**config.mk**
```make
export PLATFORM = ihp-sg13g2
export DESIGN_NAME = mmio_uart_tx_flat
export DESIGN_NICKNAME = d
export VERILOG_FILES = /design/src/rtl/mmio_uart_tx_if.sv /design/src/rtl/mmio_uart_tx.sv /design/src/flat_wrapper.sv
export SDC_FILE = /design/constraint.sdc
export NUM_CORES = 1
export LEC_CHECK = 0
export ABC_AREA = 1
export BUFFER_PORTS_ARGS = -buffer_cell sg13g2_buf_2
export CORE_ASPECT_RATIO = 1.4
export CORE_MARGIN = 18
export CORE_UTILIZATION = 45
export CTS_BUF_LIST = sg13g2_buf_8 sg13g2_buf_16
export CTS_CLUSTER_DIAMETER = 30
export CTS_CLUSTER_SIZE = 4
export DETAILED_ROUTE_END_ITERATION = 7
export PLACE_DENSITY = 0.71
export SYNTH_ARGS = -nofsm -noshare
export SYNTH_HDL_FRONTEND = slang
export SYNTH_SLANG_ARGS = --single-unit
```
**constraint.sdc**
```tcl
create_clock -name clk -period 2.65 [get_ports clk]
set_clock_uncertainty 0.15 [all_clocks]
set_input_delay 0.53 -clock clk [delete_from_list [all_inputs] [get_ports clk]]
set_output_delay 0.53 -clock clk [all_outputs]
set_load 0.02 [all_outputs]
```
**src/rtl/mmio_uart_tx_if.sv**
```systemverilog
// Data-memory bus slice seen by the UART transmitter: core store traffic in,
// select and read data back out to the top-level data mux.
interface mmio_uart_tx_if;
  logic        memWrite;
  logic [31:0] dataAdr;
  logic [31:0] writeData;
  logic        sel;
  logic [31:0] rdata;

  modport master (output memWrite, dataAdr, writeData, input sel, rdata);
  modport slave  (input memWrite, dataAdr, writeData, output sel, rdata);
endinterface

```
**src/rtl/mmio_uart_tx.sv**
```systemverilog
// Memory-mapped 8N1 UART transmitter: DATA/STATUS/DIV registers, a TX FIFO
// and a START/DATA/STOP serialiser that chains frames with no idle gap.
module mmio_uart_tx #(
  parameter logic [31:0] BASE_ADDR    = 32'h1000_0000,
  parameter int          FIFO_DEPTH   = 8,
  parameter int          CLKS_PER_BIT = 16
) (
  input  logic           clk,
  input  logic           rst,
  mmio_uart_tx_if.slave  bus,
  output logic           tx
);
  localparam int PW = $clog2(FIFO_DEPTH);
  localparam int CW = PW + 1;

  typedef enum logic [1:0] {S_IDLE, S_START, S_DATA, S_STOP} state_e;

  state_e          state_q, state_d;
  logic [15:0]     div_q, adiv_q, adiv_d, cnt_q, cnt_d;
  logic [2:0]      bit_q, bit_d;
  logic [7:0]      shift_q, shift_d;
  logic            tx_q, tx_d;
  logic            ovf_q;
  logic [7:0]      mem_q [FIFO_DEPTH];
  logic [PW-1:0]   wptr_q, rptr_q;
  logic [CW-1:0]   count_q;

  logic [1:0]      off;
  logic            wr, data_wr, push, pop, full, empty, tick;
  logic [31:0]     status;
  logic            unused_wd;

  // Address decode: word-aligned hits inside the 16-byte window only
  assign bus.sel   = (bus.dataAdr[31:4] == BASE_ADDR[31:4]) && (bus.dataAdr[1:0] == 2'b00);
  assign off       = bus.dataAdr[3:2];
  assign wr        = bus.memWrite && bus.sel;
  assign data_wr   = wr && (off == 2'd0);
  assign unused_wd = ^bus.writeData[31:16];

  assign full  = (count_q == CW'(FIFO_DEPTH));
  assign empty = (count_q == '0);
  assign push  = data_wr && (!full || pop);
  assign tick  = (cnt_q == adiv_q - 16'd1);

  assign status = {16'd0, 8'(count_q), 4'd0, ovf_q, empty, full, state_q != S_IDLE};

  always_comb begin
    bus.rdata = '0;
    if (bus.sel) begin
      case (off)
        2'd1:    bus.rdata = status;
        2'd2:    bus.rdata = {16'd0, div_q};
        default: bus.rdata = '0;
      endcase
    end
  end

  always_comb begin
    state_d = state_q;
    cnt_d   = cnt_q;
    bit_d   = bit_q;
    shift_d = shift_q;
    adiv_d  = adiv_q;
    pop     = 1'b0;
    case (state_q)
      S_IDLE: begin
        if (!empty) begin
          pop     = 1'b1;
          shift_d = mem_q[rptr_q];
          adiv_d  = div_q;
          cnt_d   = '0;
          state_d = S_START;
        end
      end
      S_START: begin
        if (tick) begin
          cnt_d   = '0;
          bit_d   = '0;
          state_d = S_DATA;
        end else cnt_d = cnt_q + 16'd1;
      end
      S_DATA: begin
        if (tick) begin
          cnt_d   = '0;
          shift_d = {1'b0, shift_q[7:1]};
          if (bit_q == 3'd7) state_d = S_STOP;
          else               bit_d   = bit_q + 3'd1;
        end else cnt_d = cnt_q + 16'd1;
      end
      S_STOP: begin
        if (tick) begin
          cnt_d = '0;
          // Chain straight into the next start bit when more data is queued
          if (!empty) begin
            pop     = 1'b1;
            shift_d = mem_q[rptr_q];
            adiv_d  = div_q;
            state_d = S_START;
          end else state_d = S_IDLE;
        end else cnt_d = cnt_q + 16'd1;
      end
      default: state_d = S_IDLE;
    endcase

    case (state_d)
      S_START: tx_d = 1'b0;
      S_DATA:  tx_d = shift_d[0];
      default: tx_d = 1'b1;
    endcase
  end

  always_ff @(posedge clk) begin
    if (rst) begin
      state_q <= S_IDLE;
      cnt_q   <= '0;
      bit_q   <= '0;
      shift_q <= '0;
      adiv_q  <= 16'(CLKS_PER_BIT);
      div_q   <= 16'(CLKS_PER_BIT);
      tx_q    <= 1'b1;
      ovf_q   <= 1'b0;
      wptr_q  <= '0;
      rptr_q  <= '0;
      count_q <= '0;
    end else begin
      state_q <= state_d;
      cnt_q   <= cnt_d;
      bit_q   <= bit_d;
      shift_q <= shift_d;
      adiv_q  <= adiv_d;
      tx_q    <= tx_d;
      if (push) wptr_q <= wptr_q + PW'(1);
      if (pop)  rptr_q <= rptr_q + PW'(1);
      if (push && !pop)      count_q <= count_q + CW'(1);
      else if (pop && !push) count_q <= count_q - CW'(1);
      if (data_wr && !push)                                 ovf_q <= 1'b1;
      else if (wr && (off == 2'd1) && bus.writeData[3])     ovf_q <= 1'b0;
      if (wr && (off == 2'd2))
        div_q <= (bus.writeData[15:0] < 16'd2) ? 16'd2 : bus.writeData[15:0];
    end
  end

  always_ff @(posedge clk) begin
    if (push) mem_q[wptr_q] <= bus.writeData[7:0];
  end

  assign tx = tx_q;
endmodule

```
**src/flat_wrapper.sv**
```systemverilog
// flat-port wrapper written by rule: the top's interface ports become plain ports
module mmio_uart_tx_flat 
#(
  parameter logic [31:0] BASE_ADDR    = 32'h1000_0000,
  parameter int          FIFO_DEPTH   = 8,
  parameter int          CLKS_PER_BIT = 16
)
  (clk, rst, tx, bus_memWrite, bus_dataAdr, bus_writeData, bus_sel, bus_rdata);
  mmio_uart_tx_if bus_i ();
  input  logic clk;
  input  logic rst;
  output logic tx;
  input wire logic [$bits(bus_i.memWrite)-1:0] bus_memWrite;
  input wire logic [$bits(bus_i.dataAdr)-1:0] bus_dataAdr;
  input wire logic [$bits(bus_i.writeData)-1:0] bus_writeData;
  output wire logic [$bits(bus_i.sel)-1:0] bus_sel;
  output wire logic [$bits(bus_i.rdata)-1:0] bus_rdata;
  assign bus_i.memWrite = bus_memWrite;
  assign bus_i.dataAdr = bus_dataAdr;
  assign bus_i.writeData = bus_writeData;
  assign bus_sel = bus_i.sel;
  assign bus_rdata = bus_i.rdata;
  mmio_uart_tx #(.BASE_ADDR(BASE_ADDR), .FIFO_DEPTH(FIFO_DEPTH), .CLKS_PER_BIT(CLKS_PER_BIT)) u_core (.clk(clk), .rst(rst), .bus(bus_i), .tx(tx));
endmodule
```
==> reports/metrics.yaml, run 1 <==
clocking:
  htreeDepth: 5
  hold_buffers: 0
  clock_path_buffers: 3
  clkLatencyLatePin_ns: 0.37
  cts_sinks: 140
  root_buffer: "buf_8"
  cts_inserted_buffers: 49
  clk_pin_slew_ns: 0.03
  tritoncts: "built"
detailed_routing:
  routedWlPerCell_um: 21.78
  first_pass_iters: 4
  vias_per_cell: 5.519
  drt_iter0_markers: 452
  ant_nets: 0
  remaining_drc_errors: 0
  finalWirelength_mm: 27.88
  vias: 7064
grt:
  grt_max_degree: 17
  grt_antenna_before_repair: 0
  grt_overflow: 0
  grt_first_pass_wirelength_mm: 41.97
  grt_pass1_vias: 6593
  grt_usage_pct: 8.218
layout:
  area_delta_synth_final_pct: 27.99
  drive_above_1_share_pct: 15.31
  finish.net_count: 1337
  fillCellCount: 1640
  n_antenna_cell: 0
  design_area_um2: 17570
die:
  initial_core_util_pct: 45.65
  die_h_um: 242.7
  die_x_um: 183.6
  io_pins: 101
  taps: 0
  core_um2: 30080
  dieArea_um2: 44570
  num_rows: 54
timing:
  finalSetupViolations: 7
  drv_fanout: 1
  hold_violations: 0
  fin_crit_sh_pct: 101.5
  rsz0062_at_grt: "true"
  period_minus_slack_ns: 2.691
  slew_viol_final: 0
  worst_pin_slew_ns: 0.3717
  fin_setup_tns_ns: -0.1328
  max_slew_margin_pct: 85.18
  finalWorstSetupSlack_ns: -0.04079
  fmax_mhz: 371.6
  hold_ws_ns: 0.1339
placed_design:
  gp_congestion: 0.4768
  io_buffers: 68
  dp_hpwl_mm: 21.04
  place_area_um2: 15440
logic_synthesis:
  synth_area_um2: 13730
  yosys_warnings: 1
  postSynthCellCount: 956
  yosysTopAreaCellShare_pct: 49.95
  yosysSeqAreaShare_pct: 49.95
  synthTopCellsByArea: "dfrbpq_1, o21ai_1, nand2_1, a21oi_1, inv_1"
  synth_area_leader_cell: "dfrbpq_1"
  yosys_register_bits: 140
  synth_area_per_cell_um2: 14.36
  synthDistinctLibCells: 34
critical_path:
  cp-start-kind: "flip-flop"
  worstSetupPathType: "flip-flop to flip-flop"
  r2r.worst_path.cells: 25
  r2r-start: "u_core.adiv_q[1]"
  reg2reg_slack_ns: -0.04
  cp_max_fo: 5
  r2r-end: "u_core.count_q[3]"
  cp.arrival_ns: 2.79
  cp-end-kind: "flip-flop"
  crit_required_ns: 2.75
power:
  swShare_pct: 25.07
  intPower_w: 0.005645
  p_switching_w: 0.001889
  powerDensity_nw_per_um2: 428.7
  combPwrFrac_pct: 21.6
  ir_drop_mv: 12.11
  clockPowerShare_pct: 34.1
  p_total_w: 0.007535
  power_frac_seq_pct: 44.3
  p_leak_nw: 874.7
worst_hold_path:
  hp-start: "u_core.mem_q[4][0]"
  hold_path.class: "flip-flop to flip-flop"
  hold_end: "u_core.mem_q[4][0]"
  hold-path-cell-count: 2
job:
  maxCapViolations: 0
outcome:
  violations: "max-fanout violations, negative setup slack"
  status: "finished, violations left"
## power groups by stage
stage / Clock, W / Combinational (W) / Sequential [W]
after floorplan: 0 / 0.00110 / 0.00331
after CTS: 0.00260 / 0.00145 / 0.00333
after detailed placement: 0 / 0.00145 / 0.00336
after global routing: 0.00270 / 0.00183 / 0.00336
after global placement: 0 / 0.00142 / 0.00335
final: 0.00257 / 0.00163 / 0.00334
## cells by family (layout without fill, tap and decap cells)
group / after synthesis / after routing / share of synthesized area (%)
simple gates: 368 / 368 / 22.17
buf+inv: 174 / 344 / 8.351
xor+xnor: 18 / 18 / 1.903
other cells: 2 / 156 / 0.1057
mux: 1 / 1 / 0.1321
compound gates: 253 / 253 / 17.38
flops: 140 / 140 / 49.95
## cells in the final DEF (no fill, tap or decap), types with 14 or more instances in the layout
| master | netlist | layout |
|---|---|---|
| dfrbpq_1 | 140 | 139 |
| nand4_1 | 14 | 14 |
| a21oi_1 | 81 | 80 |
| nor4_1 | 18 | 18 |
| nand3_1 | 33 | 33 |
| buf_2 | 10 | 81 |
| xnor2_1 | 15 | 15 |
| o21ai_1 | 142 | 142 |
| a22oi_1 | 18 | 18 |
| buf_1 | 47 | 73 |
| buf_16 | 0 | 17 |
| nand2_1 | 153 | 143 |
| nor3_1 | 26 | 25 |
| buf_8 | 0 | 38 |
| nor2_1 | 77 | 75 |
| tielo | 1 | 16 |
| tiehi | 1 | 140 |
| nand2_2 | 8 | 18 |
| inv_1 | 106 | 113 |
## critical path, stage by stage (launching register included)
cell and delay (ns):
dfrbpq_2 0.18, nor2_2 0.08, nand4_1 0.18, nor3_2 0.14
nand4_1 0.11, buf_2 0.12, nor3_2 0.12, nand4_1 0.24
buf_1 0.13, nand3_1 0.06, nor2b_2 0.12, nand2_2 0.10
nand2_2 0.07, nand3_1 0.09, buf_2 0.13, inv_4 0.04
nor2_2 0.05, buf_8 0.08, nor2_2 0.06, inv_1 0.05
nand2_2 0.03, nand2_2 0.05, nand2_2 0.03, nand2_1 0.05
nand2_1 0.03, nor2b_2 0.09
## layer usage
layer	vias up	GRT usage, %	wire length (um)
Metal5	-	0	7
Metal4	2	0.1107	1612
Metal1	3769	-	-
Metal2	3063	23.18	16140
Metal3	230	11.01	10120
## what timing repair did
action                                  in CTS  in global routing
gates resized for setup                      0                 64
setup buffers                                2                 36
pin swaps                                    0                 13
endpoints found under the setup margin       7                 97
## Yosys cell counts (all sizes together)
cell type,n
and2,7
buf,64
a21o,3
nand2b,9
dfrbpq,140
nand3,33
nand4,14
a221oi,8
tiehi,1
nand2,161
inv,110
nor2,84
xnor2,15
or2,1
a21oi,82
a22oi,18
nor3,28
tielo,1
o21ai,142
and4,1
xor2,3
mux2,1
nand3b,1
nor4,18
nor2b,11
## cell type report
type                            instances  area [um2]  share of cell area, %
Inverter                              110       626.0                  3.562
Clock buffer                           49        1504                  8.559
Clock inverter                         12       65.32                 0.3717
Sequential cell                       140        6860                  39.04
Timing Repair Buffer                  173        1617                  9.199
Multi-Input combinational cell        640        5770                  32.83
Tie cell                              156        1132                  6.442
## how the worst max path moves through the flow
| stage | start | endpoint | slack, ns | depth (start not counted) |
|---|---|---|---|---|
| final | u_core.adiv_q[1] | u_core.count_q[3] | -0.04 | 25 |
| after global routing | u_core.adiv_q[1] | u_core.mem_q[1][6] | -0.23 | 19 |
| after CTS | u_core.adiv_q[2] | u_core.mem_q[1][6] | 0.007 | 18 |
| after detailed placement | u_core.adiv_q[2] | u_core.mem_q[5][6] | -0.0001 | 18 |
| after global placement | u_core.adiv_q[0] | u_core.mem_q[5][6] | 0.05 | 21 |
| after floorplan | u_core.adiv_q[0] | u_core.count_q[3] | 0.22 | 21 |
## registers in the layout (all words and copies together), names as in the netlist, named ones only
name,count
u_core.mem_q,64
u_core.adiv_q,16
u_core.cnt_q,16
u_core.div_q,16
u_core.shift_q,8
u_core.count_q,4
u_core.bit_q,3
u_core.rptr_q,3
u_core.wptr_q,3
u_core.state_q,2
u_core.ovf_q,1
u_core.tx,1
## per-stage QoR
stage | std cells | util (%) | setup slack [ns]
floorplan | 1110 | - | 0.2189
global placement | 1182 | 51.35 | 0.05227
detailed placement | 1182 | 51.35 | -0.0001261
CTS | 1245 | 56.62 | 0.006937
global route | 1280 | 58.43 | -0.2273
finish | 1280 | 58.43 | -0.04079
No activity file was read; power rests on OpenSTA's default activity.
==> inputs of run 2 (changes only) <==
==> constraint.sdc (replaced) <==
create_clock -name clk -period 2.9 [get_ports clk]
set_clock_uncertainty 0.15 [all_clocks]
set_input_delay 0.58 -clock clk [delete_from_list [all_inputs] [get_ports clk]]
set_output_delay 0.58 -clock clk [all_outputs]
set_load 0.02 [all_outputs]
==> run 2 against run 1 <==
Highest routed layer unchanged. Combinational power is 16% lower. Register-to-register slack better by 0.30 ns. The run ends with max-fanout violations unresolved. Sequential share of layout area is 0.93 points higher. Count of clock-buffer cells in the layout stayed put. Final area is 2.3% lower. Critical path depth stayed put.
==> reports/metrics.yaml, run 2 (same netlist as run 1, synthesis figures left out) <==
layout:
  regMostFlops: "u_core.mem_q"
  drive_above_1_share_pct: 12.97  # -2.3 points
  multi_input_area_um2: 5719  # -0.88%
  final_util_pct: 57.08  # -1.4 points
  fin_cells: 1257  # -1.8%
  n_antenna_cell: 0  # unchanged
  final_common_cell: "nand2_1"
  finish.net_count: 1314  # -1.7%
  design_area_um2: 17170  # -2.3%
  ff_latch_area_um2: 6862  # about the same
  area_delta_synth_final_pct: 25.03
  final_cell_mix: "nand2_1, o21ai_1, tiehi"
  fillCellCount: 1689  # +3.0%
  largest_reg_flops: 64  # unchanged
placed_design:
  place_inst: 1182  # unchanged
  gp_congestion: 0.4758  # -0.21%
  place_ws_ns: 0.1463  # +0.1464 ns
  dp_hpwl_mm: 20.99  # -0.25%
  place_area_um2: 15450  # about the same
  io_buffers: 68  # unchanged
timing:
  hold_violations: 0  # unchanged
  finalSetupViolations: 0  # -7
  hold_ws_ns: 0.1324  # -0.001524 ns
  max_slew_margin_pct: 85.26  # +0.089 points
  fin_crit_sh_pct: 91.05  # -10 points
  period_minus_slack_ns: 2.641  # -0.05021 ns
  worst_pin_slew_ns: 0.3695  # -0.002222 ns
  drv_fanout: 1  # unchanged
  slew_viol_final: 0  # unchanged
  fmax_mhz: 378.7  # +1.9%
  finalWorstSetupSlack_ns: 0.2594  # +0.3002 ns
  rsz0062_at_grt: "true"
critical_path:
  cp-end-kind: "flip-flop"
  cp_max_fo: 5  # unchanged
  crit_required_ns: 3.00  # +0.25 ns
  cp-start-kind: "flip-flop"
  worstSetupPathType: "flip-flop to flip-flop"
  cp.arrival_ns: 2.74  # -0.05 ns
die:
  io_pins: 101  # unchanged
  initial_core_util_pct: 45.65  # unchanged
  core_um2: 30080  # unchanged
  die_x_um: 183.6  # unchanged
  taps: 0  # unchanged
  dieArea_um2: 44570  # unchanged
  num_rows: 54  # unchanged
  die_h_um: 242.7  # unchanged
detailed_routing:
  ant_nets: 0  # unchanged
  first_pass_iters: 4  # unchanged
  finalWirelength_mm: 27.26  # -2.2%
  remaining_drc_errors: 0  # unchanged
  drt_iter0_markers: 529  # +17%
  routedWlPerCell_um: 21.69  # -0.43%
  vias: 6951  # -1.6%
  vias_per_cell: 5.530  # +0.20%
outcome:
  violations: "max-fanout violations"
  status: "finished, violations left"
worst_hold_path:
  hold_path.class: "flip-flop to flip-flop"
grt:
  grt_antenna_before_repair: 0  # unchanged
  grt_overflow: 0  # unchanged
  use_metal3_pct: 11.06  # +0.055 points
  busiest_layer: "Metal2"
  grt_usage_pct: 8.333  # +0.11 points
  grt_first_pass_wirelength_mm: 42.74  # +1.8%
  grt_pass1_vias: 6653  # +0.91%
  grtUsagemetal2_pct: 23.57  # +0.39 points
  use_metal4_pct: 0.1711  # +0.060 points
  grt_max_degree: 17  # unchanged
power:
  ir_drop_mv: 8.919  # -26%
  p_leak_nw: 887.7  # +1.5%
  powerDensity_nw_per_um2: 394.7  # -7.9%
clocking:
  clk_pin_slew_ns: 0.02  # about the same
  htreeDepth: 5  # unchanged
  cts_sinks: 140  # unchanged
  tritoncts: "built"
  clkLatencyLatePin_ns: 0.38  # about the same
  cts_inserted_buffers: 49  # unchanged
  root_buffer: "buf_8"
  clock_path_buffers: 3  # unchanged
job:
  maxCapViolations: 0  # unchanged
## run 2: cell type report
class                           instances  area share [%]
Clock buffer                           49           8.761
Sequential cell                       140           39.97
Clock inverter                         12          0.3805
Tie cell                              156           6.595
Inverter                              110           3.572
Multi-Input combinational cell        640           33.31
Timing Repair Buffer                  150           7.409
## run 2: path summary, 6_finish.rpt
kind	to	slack, ns	depth (start not counted)	start
min reg2reg	u_core.bit_q[2]	0.13	2	u_core.bit_q[2]
min	u_core.bit_q[2]	0.13	2	u_core.bit_q[2]
max	u_core.count_q[3]	0.26	25	u_core.adiv_q[0]
max reg2reg	u_core.count_q[3]	0.26	25	u_core.adiv_q[0]
## run 2: what timing repair did
action	4_1_cts	5_1_grt
gates resized for setup	0	14
setup buffers	0	14
endpoints found under the setup margin	0	92
hold buffers	0	0
## run 2: power breakdown
part,internal [W],switching [W]
clock,0.00165,0.000701
combinational,0.000507,0.000866
sequential,0.00293,0.000123
## run 2: layer usage
layer   up-vias  wire [um]
Metal3      216       9909
Metal4        4       1302
Metal2     3009      16040
Metal1     3722          -
Metal5        -          9
## run 2: worst max-delay path, stage by stage, from the launching register on
cell and delay [ns]:
dfrbpq_2 0.20, nor2_2 0.08, nand4_1 0.17, nor3_2 0.14, nand4_1 0.14, buf_4 0.11, nor2_2 0.05, nand3_1 0.09
buf_1 0.12, buf_1 0.08, nand3_1 0.05, nand2_1 0.07, nand3_1 0.07, nor2b_2 0.04, nand2_2 0.07, nand2_2 0.08
nand3_1 0.06, buf_2 0.13, nand4_1 0.16, a21oi_2 0.13, nand2_2 0.06, nand2_1 0.05, nand2_2 0.06, nand2_1 0.04
nand2_1 0.05, nor2b_2 0.08
## run 2: per-stage QoR
step / setup TNS (ns) / total power, W
finish: 0 / 0.006777
CTS: 0 / 0.006757
global placement: 0 / 0.004367
detailed placement: 0 / 0.004396
floorplan: 0 / 0.004027
global route: -0.03100 / 0.007114
==> inputs of run 3 (changes only) <==
--- a/config.mk
+++ b/config.mk
@@ -10,10 +10,11 @@
 export CORE_ASPECT_RATIO = 1.4
 export CORE_MARGIN = 18
 export CORE_UTILIZATION = 45
-export CTS_BUF_LIST = sg13g2_buf_8 sg13g2_buf_16
+export CTS_BUF_LIST = sg13g2_buf_16
 export CTS_CLUSTER_DIAMETER = 30
 export CTS_CLUSTER_SIZE = 4
 export DETAILED_ROUTE_END_ITERATION = 7
+export MAX_ROUTING_LAYER = Metal4
 export PLACE_DENSITY = 0.71
 export SYNTH_ARGS = -nofsm -noshare
 export SYNTH_HDL_FRONTEND = slang
==> run 3 against run 2 <==
Die area unchanged. Count of clock-buffer cells in the layout is the same. Clock power grew 40%. The flow still finishes with violations (max-fanout violations). Critical path depth down 3. Core utilization increased by 2.2 points. Worst setup slack worse by 0.0026 ns. Flip-flop and latch count stayed put. Largest cell class unchanged. First-iteration DRC count up 1.5%.
==> reports/metrics.yaml, run 3 (same netlist as run 1, synthesis figures left out) <==
timing:
  hold_violations: 0  # unchanged
  drv_fanout: 1  # unchanged
  slew_viol_final: 0  # unchanged
  max_slew_margin_pct: 86.15  # +0.88 points
  fin_crit_sh_pct: 91.14  # about the same
  fmax_mhz: 378.3  # about the same
  period_minus_slack_ns: 2.643  # +0.002564 ns
  finalSetupViolations: 0  # unchanged
  worst_pin_slew_ns: 0.3473  # -0.02213 ns
clocking:
  clock_path_buffers: 3  # unchanged
  tritoncts: "built"
  clk_pin_slew_ns: 0.02  # about the same
  cts_sinks: 140  # unchanged
  clkLatencyLatePin_ns: 0.29  # -0.09 ns
  cts_inserted_buffers: 49  # unchanged
  root_buffer: "buf_16"
  htreeDepth: 5  # unchanged
die:
  initial_core_util_pct: 45.65  # unchanged
  num_rows: 54  # unchanged
  dieArea_um2: 44570  # unchanged
  io_pins: 101  # unchanged
  taps: 0  # unchanged
  core_um2: 30080  # unchanged
  die_h_um: 242.7  # unchanged
  die_x_um: 183.6  # unchanged
layout:
  ff_latch_area_um2: 6858  # about the same
  design_area_um2: 17840  # +3.9%
  final_common_cell: "nand2_1"
  fillCellCount: 1618  # -4.2%
  largest_reg_flops: 64  # unchanged
  fin_cells: 1254  # -0.24%
  regMostFlops: "u_core.mem_q"
  multi_input_area_um2: 5717  # about the same
  drive_above_1_share_pct: 12.20  # -0.77 points
  final_cell_mix: "nand2_1, o21ai_1, dfrbpq_1, tiehi, inv_1"
  final_util_pct: 59.31  # +2.2 points
  area_delta_synth_final_pct: 29.93
  finish.net_count: 1311  # -0.23%
  n_antenna_cell: 0  # unchanged
job:
  maxCapViolations: 0  # unchanged
detailed_routing:
  first_pass_iters: 5  # +1
  ant_nets: 0  # unchanged
  vias_per_cell: 5.551  # +0.38%
  drt_iter0_markers: 537  # +1.5%
  remaining_drc_errors: 0  # unchanged
  finalWirelength_mm: 27.35  # +0.34%
  vias: 6961  # +0.14%
  routedWlPerCell_um: 21.81  # +0.58%
critical_path:
  worstPathCellList: "nor2_2 > nand4_1 > nor3_2 > nand4_1 > buf_4 > buf_1 > nand2_1 > nand2_1 > nand2_1 > nand3_1 > nor2_1 > nand3_1 > nor2b_2 > nand2_2 > nand2_2 > nand2_2 > nand2_2 > nand2_2 > inv_1 > nand4_1 > buf_1 > o21ai_1"
  crit_required_ns: 2.90  # -0.10 ns
  crit_top_cell: "nand2_2"
  cp-start-kind: "flip-flop"
  cpPeakStageDelay_ns: 0.21  # about the same
  slowest_stage: "dfrbpq_1"
  cp-end-kind: "flip-flop"
  crit_family: "simple AND/OR/NAND/NOR gates"
  path_buf_inv: 4  # unchanged
  cp.arrival_ns: 2.65  # -0.09 ns
  worstSetupPathType: "flip-flop to flip-flop"
  cp_max_fo: 7  # +2
placed_design:
  place_inst: 1182  # unchanged
  gp_congestion: 0.5875  # +23%
  io_buffers: 68  # unchanged
  dp_hpwl_mm: 20.99  # unchanged
  place_area_um2: 15450  # unchanged
grt:
  grt_overflow: 0  # unchanged
  grt_max_degree: 17  # unchanged
  grt_antenna_before_repair: 0  # unchanged
  grt_usage_pct: 11.59  # +3.3 points
  grt_pass1_vias: 6713  # +0.90%
  grt_first_pass_wirelength_mm: 43.05  # +0.72%
power:
  p_total_w: 0.007717  # +14%
  ir_drop_mv: 9.370  # +5.1%
  p_leak_nw: 871.1  # -1.9%
  powerDensity_nw_per_um2: 432.5  # +9.6%
worst_hold_path:
  hold_path.class: "flip-flop to flip-flop"
outcome:
  status: "finished, violations left"
  violations: "max-fanout violations"
-- run 3: worst paths after layout --
kind	end	depth (start not counted)	from	slack, ns
max	u_core.mem_q[5][7]	22	u_core.adiv_q[0]	0.26
min	u_core.bit_q[2]	2	u_core.bit_q[2]	0.13
max reg2reg	u_core.mem_q[5][7]	22	u_core.adiv_q[0]	0.26
min reg2reg	u_core.bit_q[2]	2	u_core.bit_q[2]	0.13
-- run 3: worst register-to-register path: cells and delay by family, from the launching register on --
kind                   cells  stage delay (ns)
AOI/OAI and AO/OA          1             0.11
and+or+nand+nor           17             1.57
DFF                        1             0.21
buffers and inverters      4             0.48
-- run 3: metal layers --
metal	GRT usage [%]	routed length (um)	part of all wire, %	vias up
Metal5	-	0	0	-
Metal4	0.2215	1232	4.5	0
Metal2	23.65	16170	59	3062
Metal3	11.06	9951	36	182
Metal1	-	-	-	3717
-- run 3: power breakdown --
| part | internal [W] | switching, W |
|---|---|---|
| registers | 0.00293 | 0.000121 |
| logic | 0.000501 | 0.000868 |
| clock network | 0.00246 | 0.000837 |
-- run 3: final cells by class --
class	count	share of cell area (%)
clock buffer	49	12.46
clock inverter	12	0.3661
inverter	110	3.437
multi-input combinational	640	32.05
sequential	140	38.44
tie	156	6.346
timing repair buffer	147	6.905
-- run 3: repair_timing --
item,in CTS,in global routing
setup buffers,0,11
resized for setup,0,4
hold buffers,0,0
endpoints found under the setup margin,0,91
-- run 3: through the flow --
step | hold slack [ns] | worst slack [ns] | setup TNS, ns
3_3_place_gp | 0.1228 | 0.2022 | 0
2_1_floorplan | 0.1071 | 0.4689 | 0
4_1_cts | 0.1329 | 0.1283 | 0
3_5_place_dp | 0.1273 | 0.1463 | 0
5_1_grt | 0.1486 | -0.01417 | -0.05610
6_report | 0.1345 | 0.2569 | 0
